## config.mk

```make
export PLATFORM = asap7
export DESIGN_NAME = mem_port_arbiter
export DESIGN_NICKNAME = d
export VERILOG_FILES = /design/src/rtl/mem_port_arbiter.sv
export SDC_FILE = /design/constraint.sdc
export NUM_CORES = 1
export LEC_CHECK = 0
export BUFFER_PORTS_ARGS = -buffer_cell BUFx2_ASAP7_75t_R
export CAP_MARGIN = 30
export CORE_AREA = 1 1 14.3 14.5
export CORNER = WC
export CTS_CLUSTER_DIAMETER = 50
export CTS_CLUSTER_SIZE = 40
export DETAILED_ROUTE_END_ITERATION = 10
export DIE_AREA = 0 0 15.3 15.5
export PLACE_DENSITY = 0.87
export SLEW_MARGIN = 20
export SYNTH_ARGS = -nofsm -noshare
export SYNTH_HDL_FRONTEND = slang
export SYNTH_SLANG_ARGS = --single-unit
```

## constraint.sdc

```tcl
# times in ps, capacitances in fF
create_clock -name clk -period 980 [get_ports clk]
set_clock_uncertainty 20 [all_clocks]
set_input_delay 49 -clock clk [delete_from_list [all_inputs] [get_ports clk]]
set_output_delay 49 -clock clk [all_outputs]
set_load 1 [all_outputs]
```

## src/rtl/mem_port_arbiter.sv

```systemverilog
// mem_port_arbiter: one fixed-latency memory port shared by fetch (I) and load/store (D).
// Define MEM_ARB_ROUND_ROBIN_EN for round-robin ties; the default build gives D fixed priority.
module mem_port_arbiter #(
  parameter int MEM_LATENCY = 4,
  parameter int ADDR_W      = 32,
  parameter int DATA_W      = 32
) (
  input  logic              clk,
  input  logic              reset_n,
  input  logic              i_req,
  input  logic [ADDR_W-1:0] i_addr,
  output logic              i_valid,
  output logic [DATA_W-1:0] i_rdata,
  output logic              i_stall,
  input  logic              d_req,
  input  logic              d_we,
  input  logic [ADDR_W-1:0] d_addr,
  input  logic [DATA_W-1:0] d_wdata,
  output logic              d_valid,
  output logic [DATA_W-1:0] d_rdata,
  output logic              d_stall,
  output logic              mem_req,
  output logic              mem_we,
  output logic [ADDR_W-1:0] mem_addr,
  output logic [DATA_W-1:0] mem_wdata,
  input  logic [DATA_W-1:0] mem_rdata,
  output logic              busy
);

  localparam int CNT_W = $clog2(MEM_LATENCY) + 1;
  localparam logic [CNT_W-1:0] CNT_INIT = CNT_W'(MEM_LATENCY - 1);
  localparam logic [CNT_W-1:0] CNT_ONE = CNT_W'(1);

  typedef enum logic [1:0] {
    IDLE,
    BUSY,
    RESP
  } state_t;

  state_t            state_q;
  state_t            state_d;
  logic [CNT_W-1:0]  cnt_q;
  logic              side_q;
  logic              we_q;
  logic [ADDR_W-1:0] addr_q;
  logic [DATA_W-1:0] wdata_q;
  logic [DATA_W-1:0] i_rdata_q;
  logic [DATA_W-1:0] d_rdata_q;
  logic              any_req;
  logic              grant;
  logic              pick_d;
  logic              last_cyc;

  assign any_req  = i_req | d_req;
  assign grant    = (state_q == IDLE) & any_req;
  assign last_cyc = (state_q == BUSY) & (cnt_q == '0);

`ifdef MEM_ARB_ROUND_ROBIN_EN
  // last_grant: 1 = D was granted most recently
  logic last_grant_q;

  always_comb begin
    pick_d = d_req;
    if (i_req && d_req) begin
      pick_d = ~last_grant_q;
    end
  end

  always_ff @(posedge clk or negedge reset_n) begin
    if (!reset_n) begin
      last_grant_q <= 1'b0;
    end else if (grant) begin
      last_grant_q <= pick_d;
    end
  end
`else
  assign pick_d = d_req;
`endif

  always_ff @(posedge clk or negedge reset_n) begin
    if (!reset_n) begin
      state_q <= IDLE;
    end else begin
      state_q <= state_d;
    end
  end

  always_comb begin
    state_d = state_q;
    unique case (state_q)
      IDLE: begin
        if (any_req) begin
          state_d = BUSY;
        end
      end
      BUSY: begin
        if (cnt_q == '0) begin
          state_d = RESP;
        end
      end
      RESP: begin
        state_d = IDLE;
      end
      default: begin
        state_d = IDLE;
      end
    endcase
  end

  always_ff @(posedge clk or negedge reset_n) begin
    if (!reset_n) begin
      cnt_q   <= '0;
      side_q  <= 1'b0;
      we_q    <= 1'b0;
      addr_q  <= '0;
      wdata_q <= '0;
    end else if (grant) begin
      cnt_q   <= CNT_INIT;
      side_q  <= pick_d;
      we_q    <= pick_d & d_we;
      addr_q  <= pick_d ? d_addr : i_addr;
      wdata_q <= d_wdata;
    end else if (state_q == BUSY && cnt_q != '0) begin
      cnt_q <= cnt_q - CNT_ONE;
    end
  end

  // Read data is captured only for loads/fetches; stores leave d_rdata alone
  always_ff @(posedge clk or negedge reset_n) begin
    if (!reset_n) begin
      i_rdata_q <= '0;
      d_rdata_q <= '0;
    end else if (last_cyc && !we_q) begin
      if (side_q) begin
        d_rdata_q <= mem_rdata;
      end else begin
        i_rdata_q <= mem_rdata;
      end
    end
  end

  assign mem_req   = (state_q == BUSY);
  assign mem_we    = last_cyc & we_q;
  assign mem_addr  = mem_req ? addr_q : '0;
  assign mem_wdata = mem_req ? wdata_q : '0;
  assign busy      = (state_q != IDLE);

  assign i_valid = (state_q == RESP) & ~side_q;
  assign d_valid = (state_q == RESP) & side_q;
  assign i_rdata = i_rdata_q;
  assign d_rdata = d_rdata_q;

  // Stalls are forced low while in reset so every output reads 0
  assign i_stall = reset_n & i_req & ~i_valid;
  assign d_stall = reset_n & d_req & ~d_valid;

endmodule

```

==> run metrics, run 1 <==
outcome complete, no violations; # DRC 0; CTS Sinks between 100 and 150; CP endpoint kind flop; port bufs approximately 270; drt total wl 3350 microns; Avg WL per Cell about 2.2 microns; Slew Limit Fails 0; pwr/cell area about 5700 nW/um^2; fillers roughly 540; final-report setup violation count 0; final non-filler cell total between 1.5k and 2k; Via density around 6.4; most used cell, CP BUFx2; growth of design area from synthesis to finish 58.3%; routed vias just under 10k; critical-path cell list AND2x2, OA21x2, BUFx5, OA211x2, BUFx2, AOI21x1, BUFx2; placed cell count approximately 1.1k; row cnt 49; worst-skew pair later-pin latency 123 ps; CTS tree built; Startpoint Class flop; DRT antenna net count 0; peak supply drop 0.00216 V; Slowest cell on crit path DFFASRHQNx1; GRT Overall Usage 14.0%; setup TNS 0 ps; largest cells by area after synthesis DFFASRHQNx1 (53%), NAND2x1 (9.0%), NOR2x1 (9.0%); Hold Violations, Final 0; Root Driver BUFx4; clock slew at reported path FFs between 20 and 30 ps; drt initial violations between 150 and 200; Final nets about 1.5k; hpwl dp around 1600 microns; WS Path Type flop to flop; Critical Path Fanout Max 80; Worst Max-Slew Pin Slew approximately 240 ps; starting density of the core 55.5%; WHS 12.4 ps; Max-Cap Viols 0; Seq/Total Area, Yosys 52.7%; GP Congestion ~0.58; CTS Buffer Depth 2; die area between 200 and 250 sq um; Final Util approximately 88%; R2R setup slack ~360 ps; Die W 15.3 microns; Seq. cell area approximately 51 sq um; Tmin final slightly above 600 ps; Req. time, crit path 1053 ps; Post-Syn Area per Cell 0.146 sq um; post-synthesis cell count around 660; H-tree Lvls 4; CTS buffer count 17; Largest stage delay, worst path 116 ps; RSZ-0062 raised after global routing false; distinct cell type count after synthesis 22; share of cells above drive strength 1 a little over half; worst rel slew slack a little under a quarter; Synth warnings 1; GRT Residual Overflow 0; min-delay worst type input pin to flop; CP arrival 695 ps; diode count 0; highest clock rate ~1600 MHz; Synth top area share between 50% and 60%; vias in the first global route roughly 8.4k; core area ~180 sq um; footprint of the multi-input gates ~36 sq um; I/O pin count about 270; DIE HEIGHT about 16 microns; leak pwr about 1.5 uW; first-pass GRT wire length about 4200 microns; DRT Pass-1 Iters 4; Yosys top cell by area DFFASRHQNx1; Mapped Area about 97 sq um; most common flop cell mapped by yosys DFFASRHQNx1; largest net degree at the start of global routing 81; ys async rst share 100%; Tcrit/Tclk final a little under two thirds; Synth Register Bits 135
## logic make-up after synthesis
| kind of cell | after synthesis | synth area share, % |
|---|---|---|
| buf+inv | 149 | 9.80 |
| flops | 135 | 52.7 |
| compound gates | 169 | 18.3 |
| other cells | 1 | 0.0450 |
| simple gates | 210 | 19.2 |
## metrics by stage
step | setup WS (ps) | cell area, sq um | total power [uW]
after floorplan | 579 | 103 | 519
after global placement | 458 | 121 | 616
after detailed placement | 462 | 122 | 623
after CTS | 357 | 144 | 800
after global routing | 351 | 154 | 893
final | 359 | 154 | 870
## power by group
part | internal, uW | switching, uW
combinational | 246 | 200
clock | 79.5 | 52.3
sequential | 230 | 61.1
## path summary, 6_finish.rpt
kind	startpoint	end	depth (start not counted)
worst max-delay path	state_q[0]	addr_q[29]	7
worst min-delay path	d_wdata[1]	wdata_q[1]	5
worst max register to register	state_q[0]	addr_q[29]	7
worst min register to register	d_rdata[7]	d_rdata[7]	2
max in group asynchronous	reset_n	wdata_q[26]	5
min in group asynchronous	reset_n	i_rdata[29]	5
## routing by layer
metal | up-vias | global-route usage, % | wire, microns
M3 | 1085 | 29.3 | 1720
M5 | 4 | 4.94 | 189
M1 | 3426 | - | -
M4 | 192 | 7.74 | 553
M2 | 5093 | 26.9 | 880
M6 | 2 | 0 | 6
M7 | - | 0 | 4
## state kept, by name (all words and copies together), names as in the netlist
| signal | cells |
|---|---|
| i_rdata | 32 |
| wdata_q | 32 |
| addr_q | 32 |
| state_q | 2 |
| d_rdata | 32 |
| we_q | 1 |
| cnt_q | 3 |
| side_q | 1 |
## cell usage in the layout, fill, tap and decap left out
master,instances
AO32x1,1
OR5x1,2
BUFx8,6
AO21x1,35
NAND2x1,100
AND2x2,2
INVx1,103
AND3x1,4
BUFx4,1
AOI211x1,1
OR3x1,1
BUFx10,20
NAND3x2,1
INVx5,1
INVx4,1
BUFx5,6
NOR2x1,100
DFFASRHQNx1,135
BUFx16f,2
TIEHIx1,135
INVx3,3
OA211x2,32
AOI21x1,33
BUFx3,1
OA21x2,65
BUFx2,630
OAI21x1,2
## synthesized netlist by cell type, types with 2 or more instances
cell type	n
OA21x2	65
AOI21x1	33
NAND2x1	100
AND2x2	2
OA211x2	32
NOR2x1	100
OR5x1	2
AO21x1	35
BUFx12f	6
AND3x1	4
BUFx3	10
BUFx2	24
DFFASRHQNx1	135
INVx1	103
OAI21x1	2
BUFx6f	4
BUFx4f	2
## critical path: cells and delay by family (launching register included)
kind,cells,cell delay (ps)
AND/OR/NAND/NOR,1,61
AO/OA/AOI/OAI,3,188
buffers and inverters,3,169
flip-flops,1,116
## repair_timing
action | in CTS | in global routing
setup buffers | 0 | 0
endpoints found under the setup margin | 0 | 0
hold endpoints to repair | 201 | 33
hold buffers | 233 | 129
## final cells by class
cell class                 instances  area share [%]
clock buffer                      26            3.12
clock inverter                     5           0.265
inverter                         103            2.93
multi-input combinational        379            23.7
sequential                       135            33.3
tap                               98            1.86
tie                              135            3.84
timing repair buffer             640            31.1
Note: power is estimated with default switching activity, not from simulation.
==> run 2, diff against run 1 <==
--- a/config.mk
+++ b/config.mk
@@ -7,13 +7,13 @@
 export LEC_CHECK = 0
 export BUFFER_PORTS_ARGS = -buffer_cell BUFx2_ASAP7_75t_R
 export CAP_MARGIN = 30
-export CORE_AREA = 1 1 14.3 14.5
+export CORE_AREA = 1 1 15.5 15.7
 export CORNER = WC
 export CTS_CLUSTER_DIAMETER = 50
 export CTS_CLUSTER_SIZE = 40
 export DETAILED_ROUTE_END_ITERATION = 10
-export DIE_AREA = 0 0 15.3 15.5
-export PLACE_DENSITY = 0.87
+export DIE_AREA = 0 0 16.5 16.7
+export PLACE_DENSITY = 0.78
 export SLEW_MARGIN = 20
 export SYNTH_ARGS = -nofsm -noshare
 export SYNTH_HDL_FRONTEND = slang
==> constraint.sdc (replaced) <==
# times in ps, capacitances in fF
create_clock -name clk -period 550 [get_ports clk]
set_clock_uncertainty 20 [all_clocks]
set_input_delay 27.5 -clock clk [delete_from_list [all_inputs] [get_ports clk]]
set_output_delay 27.5 -clock clk [all_outputs]
set_load 1 [all_outputs]
==> run 2 against run 1 <==
The run now ends with negative hold slack unresolved. Combinational power increased by 78%. Fmax grew 18%. Non-clock buffer count increased by 137. Count of clock-buffer cells in the layout decreased by 6. Cell count increased by 9.7%. Clock power grew 69%. Critical path type unchanged. Highest routed layer is now M5.
==> run metrics, run 2 (same netlist as run 1, synthesis figures left out) <==
outcome complete, but fails checks; failing checks negative hold slack; Tmin final between 500 and 600 ps; DIE HEIGHT 16.7 microns; leak pwr 1.66 uW; routed length on M4 567 microns; H-tree Lvls 4; routed vias 10.3k; core area 211 sq um; Seq pwr share 33.7%; total power roughly 1500 uW; Startpoint Class flop; fillers ~750; peak supply drop roughly 0.0034 V; Max-Cap Viols 0; Final nets approximately 1.7k; die area about 280 sq um; Tcrit/Tclk final between 90% and 100%; row cnt 54; Avg WL per Cell approximately 2.0 microns; setup TNS 0 ps; Critical Path Fanout Max 35; hpwl dp 1620 microns; growth of design area from synthesis to finish 68.7%; CTS tree built; vias in the first global route slightly above 8k; Pint 972 uW; Seq. cell area 51.2 sq um; diode count 0; first-pass GRT wire length about 4000 microns; drt total wl 3360 microns; Root Driver BUFx4; WS Path Type flop to flop; clock slew at reported path FFs ~23 ps; DRT Pass-1 Iters 4; largest net degree at the start of global routing 72; share of cells above drive strength 1 58.3%; GRT Residual Overflow 0; RSZ-0062 raised after global routing false; CTS Buffer Depth 2; Hold Violations, Final 6; Req. time, crit path around 640 ps; final-report setup violation count 0; Via density between 6 and 7; port bufs 267; I/O pin count between 200 and 300; # DRC 0; starting density of the core between 40% and 50%; GP Congestion 0.564; R2R setup slack approximately 24 ps; CTS buffer count 17; highest clock rate approximately 1900 MHz; P_sw approximately 560 uW; worst rel slew slack around 37%; Worst Max-Slew Pin Slew just over 200 ps; most frequent cells in the layout BUFx2 (764), DFFASRHQNx1 (135), TIEHIx1 (135), INVx1 (103), NOR2x1 (100); Sw Ratio around 37%; min-delay worst type input pin to async pin; WL M3 1700 microns; worst-skew pair later-pin latency between 100 and 150 ps; CTS Sinks roughly 140; DRT antenna net count 0; most common cell after layout, fill and taps aside BUFx2; Logic pwr share ~52%; clock power share 14.6%; footprint of the multi-input gates 36.5 sq um; pwr/cell area around 9300 nW/um^2; Die W ~17 microns; WHS -4.09 ps; GRT Overall Usage a little under an eighth; Slew Limit Fails 0; CP arrival 616 ps; Routed M2 length 965 microns; CP endpoint kind flop; drt initial violations around 200
==> run 2: changes by cell type in the layout (fill, tap and decap cells not counted), sizes merged <==
cell,delta
BUF,+131
CKINVDC,+1
INV,+6
==> run 2: per-stage QoR <==
stage | hold WS (ps) | util, % | std cells | area, sq um | setup slack [ps]
finish | -4.09 | 77.7 | 1669 | 164 | 24.2
global route | -3.89 | 77.7 | 1669 | 164 | 5.21
CTS | -79.6 | 68.8 | 1413 | 145 | 10.7
detailed placement | 34.9 | 58.1 | 1144 | 123 | 69.6
global placement | 32.6 | 58.1 | 1144 | 123 | 74.2
floorplan | -20.7 | - | 798 | 103 | 149
==> run 2: worst max-delay path: stages (launching register included) <==
cell and delay, ps:
DFFASRHQNx1 109, AND2x2 60, OA21x2 103, BUFx5 104, NOR2x1 36, AO21x1 41
BUFx2 32
==> run 2: cell type report <==
type                            count  share of cell area, %
Timing Repair Buffer              777                   35.1
Sequential cell                   135                   31.2
Multi-Input combinational cell    379                   22.3
Tie cell                          135                   3.60
Inverter                          103                   2.75
Clock buffer                       20                   2.35
Tap cell                          108                   1.92
Clock inverter                     12                  0.818
==> run 2: path summary, 6_finish.rpt <==
check	start	endpoint	cells past startpoint
min reg2reg	i_rdata[0]	i_rdata[0]	2
max in group asynchronous	reset_n	i_rdata[21]	6
min	reset_n	i_rdata[7]	5
max reg2reg	state_q[0]	wdata_q[18]	6
min in group clk	mem_rdata[23]	i_rdata[23]	5
max	state_q[0]	wdata_q[18]	6
==> run 2: power by group through the flow <==
stage / Clock (uW) / Combinational [uW] / Sequential, uW
final: 223 / 794 / 516
after global routing: 232 / 826 / 521
after CTS: 224 / 683 / 508
after detailed placement: 0 / 599 / 511
after global placement: 0 / 594 / 510
after floorplan: 0 / 426 / 498
==> run 2: repair_timing <==
action,CTS,global route
setup endpoints to repair,7,42
endpoints found under the hold margin,201,81
setup buffers,0,0
hold buffers,237,256
==> run 2: layer usage <==
metal	part of all wire, %	GRT usage, %
M7	0	0
M6	0	0
M5	4.0	3.44
M4	17	6.61
M3	50	22.5
M2	29	23.8
==> run 3, diff against run 2 <==
--- a/config.mk
+++ b/config.mk
@@ -13,6 +13,7 @@
 export CTS_CLUSTER_SIZE = 40
 export DETAILED_ROUTE_END_ITERATION = 10
 export DIE_AREA = 0 0 16.5 16.7
+export MAX_ROUTING_LAYER = M5
 export PLACE_DENSITY = 0.78
 export SLEW_MARGIN = 20
 export SYNTH_ARGS = -nofsm -noshare
==> run 3 against run 2 <==
The flow now finishes without violations. Critical path depth shrank 1. Via count fell by 1.3%. Routed wire length grew 0.71%. Flip-flop and latch count is the same. Register-to-register slack better by 4 ps. Critical path type is now flop to output pin. Critical endpoint is now mem_wdata[5]. Largest power group unchanged. Highest routed layer unchanged.
==> run metrics, run 3 (same netlist as run 1, synthesis figures left out) <==
row cnt 54; footprint of the multi-input gates approximately 36 sq um; Sw Ratio 36.8%; drt initial violations 201; Crit path max-delay family buffers and inverters; Die W around 17 microns; CTS Buffer Depth 2; CTS Sinks about 140; CP arrival 481 ps; critical-path cell list INVx1, NAND2x2, BUFx3, NOR2x1, BUFx2; Hold Violations, Final 0; Final nets 1,680; worst-skew pair later-pin latency around 120 ps; Slew Limit Fails 0; crit path to mem_wdata[5]; largest net degree at the start of global routing between 60 and 70; I/O pin count around 270; setup TNS 0 ps; highest clock rate between 1500 and 2000 MHz; Startpoint Class flop; WL M3 1750 microns; postcts setup bufs 0; DIE HEIGHT roughly 17 microns; most frequent cells in the layout BUFx2 (762), DFFASRHQNx1 (135), TIEHIx1 (135), INVx1 (103), NOR2x1 (100); worst rel slew slack 30.8%; Critical Path Stages 5; DRT antenna net count 0; routed length on M4 between 400 and 500 microns; first-pass GRT wire length just over 4000 microns; Seq pwr share roughly a third; Largest stage delay, worst path about 110 ps; Worst R2R Path Depth 6; R2R Path Start state_q[1]; starting density of the core between 40% and 50%; min-delay worst type input pin to async pin; CTS buffer count 17; hpwl dp 1620 microns; growth of design area from synthesis to finish 68.4%; port bufs around 270; pwr/cell area 9350 nW/um^2; final-report setup violation count 0; outcome complete, no violations; Tcrit/Tclk final a little over nine tenths; H-tree Lvls 4; Routed M2 length roughly 990 microns; Avg WL per Cell a little over 2 microns; Pint approximately 970 uW; Slowest cell on crit path DFFASRHQNx1; Tmin final 529 ps; CP endpoint kind output pin; clock power share between 10 and 15%; RSZ-0062 raised after global routing false; vias in the first global route 8,313; diode count 0; DRT Pass-1 Iters 4; core area 211 sq um; drt total wl 3390 microns; Req. time, crit path about 500 ps; GRT Residual Overflow 0; most common cell after layout, fill and taps aside BUFx2; P_sw between 500 and 600 uW; Worst Max-Slew Pin Slew 221 ps; worst path buffer plus inverter count 3; CTS tree built; clock slew at reported path FFs roughly 26 ps; routed vias ~10k; # DRC 0; GRT Overall Usage between 10 and 15%; Critical Path Fanout Max 12; setup ws final ~21 ps; die area roughly 280 sq um; Setup WS pre-CTS between 90 and 100 ps; leak pwr between 1.5 and 2 uW; Worst Setup SP state_q[0]; Via density 6.12; fillers 718; R2R setup slack between 20 and 30 ps; Seq. cell area slightly above 50 sq um; peak supply drop 0.00331 V; WS Path Type flop to output pin; FF-to-FF End addr_q[1]; GP Congestion 0.607; Root Driver BUFx4; share of cells above drive strength 1 58.3%; Logic pwr share a little over half; Max-Cap Viols 0
## run 3: cell count changes in the layout (fill, tap and decap cells not counted), sizes merged
cell  previous run  this run
BUF            797       795
INV            114       115
## run 3: through the flow
step	instances	hold WS, ps	instance area, sq um	power [uW]	util (%)
global placement	1144	28.8	123	1110	58.1
CTS	1414	-79.8	145	1410	68.8
global route	1668	2.46	164	1570	77.5
floorplan	798	-20.7	103	924	-
detailed placement	1144	29.4	123	1110	58.1
finish	1668	10.6	164	1530	77.5
## run 3: layout make-up
class                      instances  area share (%)
multi-input combinational        379            22.3
tap                              108            1.92
timing repair buffer             776            35.1
sequential                       135            31.3
clock inverter                    13           0.855
inverter                         103            2.75
tie                              135            3.61
clock buffer                      19            2.21
## run 3: worst min path at each step
stage	startpoint	to	slack [ps]	cells past startpoint
2_1_floorplan	reset_n	addr_q[0]	-21	0
3_3_place_gp	reset_n	wdata_q[13]	29	1
3_5_place_dp	reset_n	wdata_q[13]	29	1
4_1_cts	mem_rdata[23]	d_rdata[23]	-80	2
5_1_grt	reset_n	wdata_q[7]	2	5
6_report	reset_n	wdata_q[12]	11	5
## run 3: per-layer routing
metal	vias up	global-route usage, %	part of all wire, %
M7	-	-	0
M6	0	-	0
M5	0	3.59	4.4
M4	162	5.53	15
M3	1065	22.6	52
M2	5283	25.1	29
M1	3699	-	-
## run 3: power by group through the flow
stage / clock [uW] / sequential [uW] / combinational, uW
6_report: 217 / 516 / 798
5_1_grt: 224 / 521 / 828
4_1_cts: 217 / 507 / 688
3_5_place_dp: 0 / 510 / 604
3_3_place_gp: 0 / 511 / 598
2_1_floorplan: 0 / 498 / 426
## run 3: worst min-delay path: stages
cell    delay (ps)
BUFx2           19
BUFx2           23
BUFx2           25
BUFx6f          26
BUFx5           75
## run 3: repair_timing
item                                   in CTS  in global routing
setup endpoints to repair                  57                  0
endpoints found under the hold margin     187                 80
hold buffers                              238                254
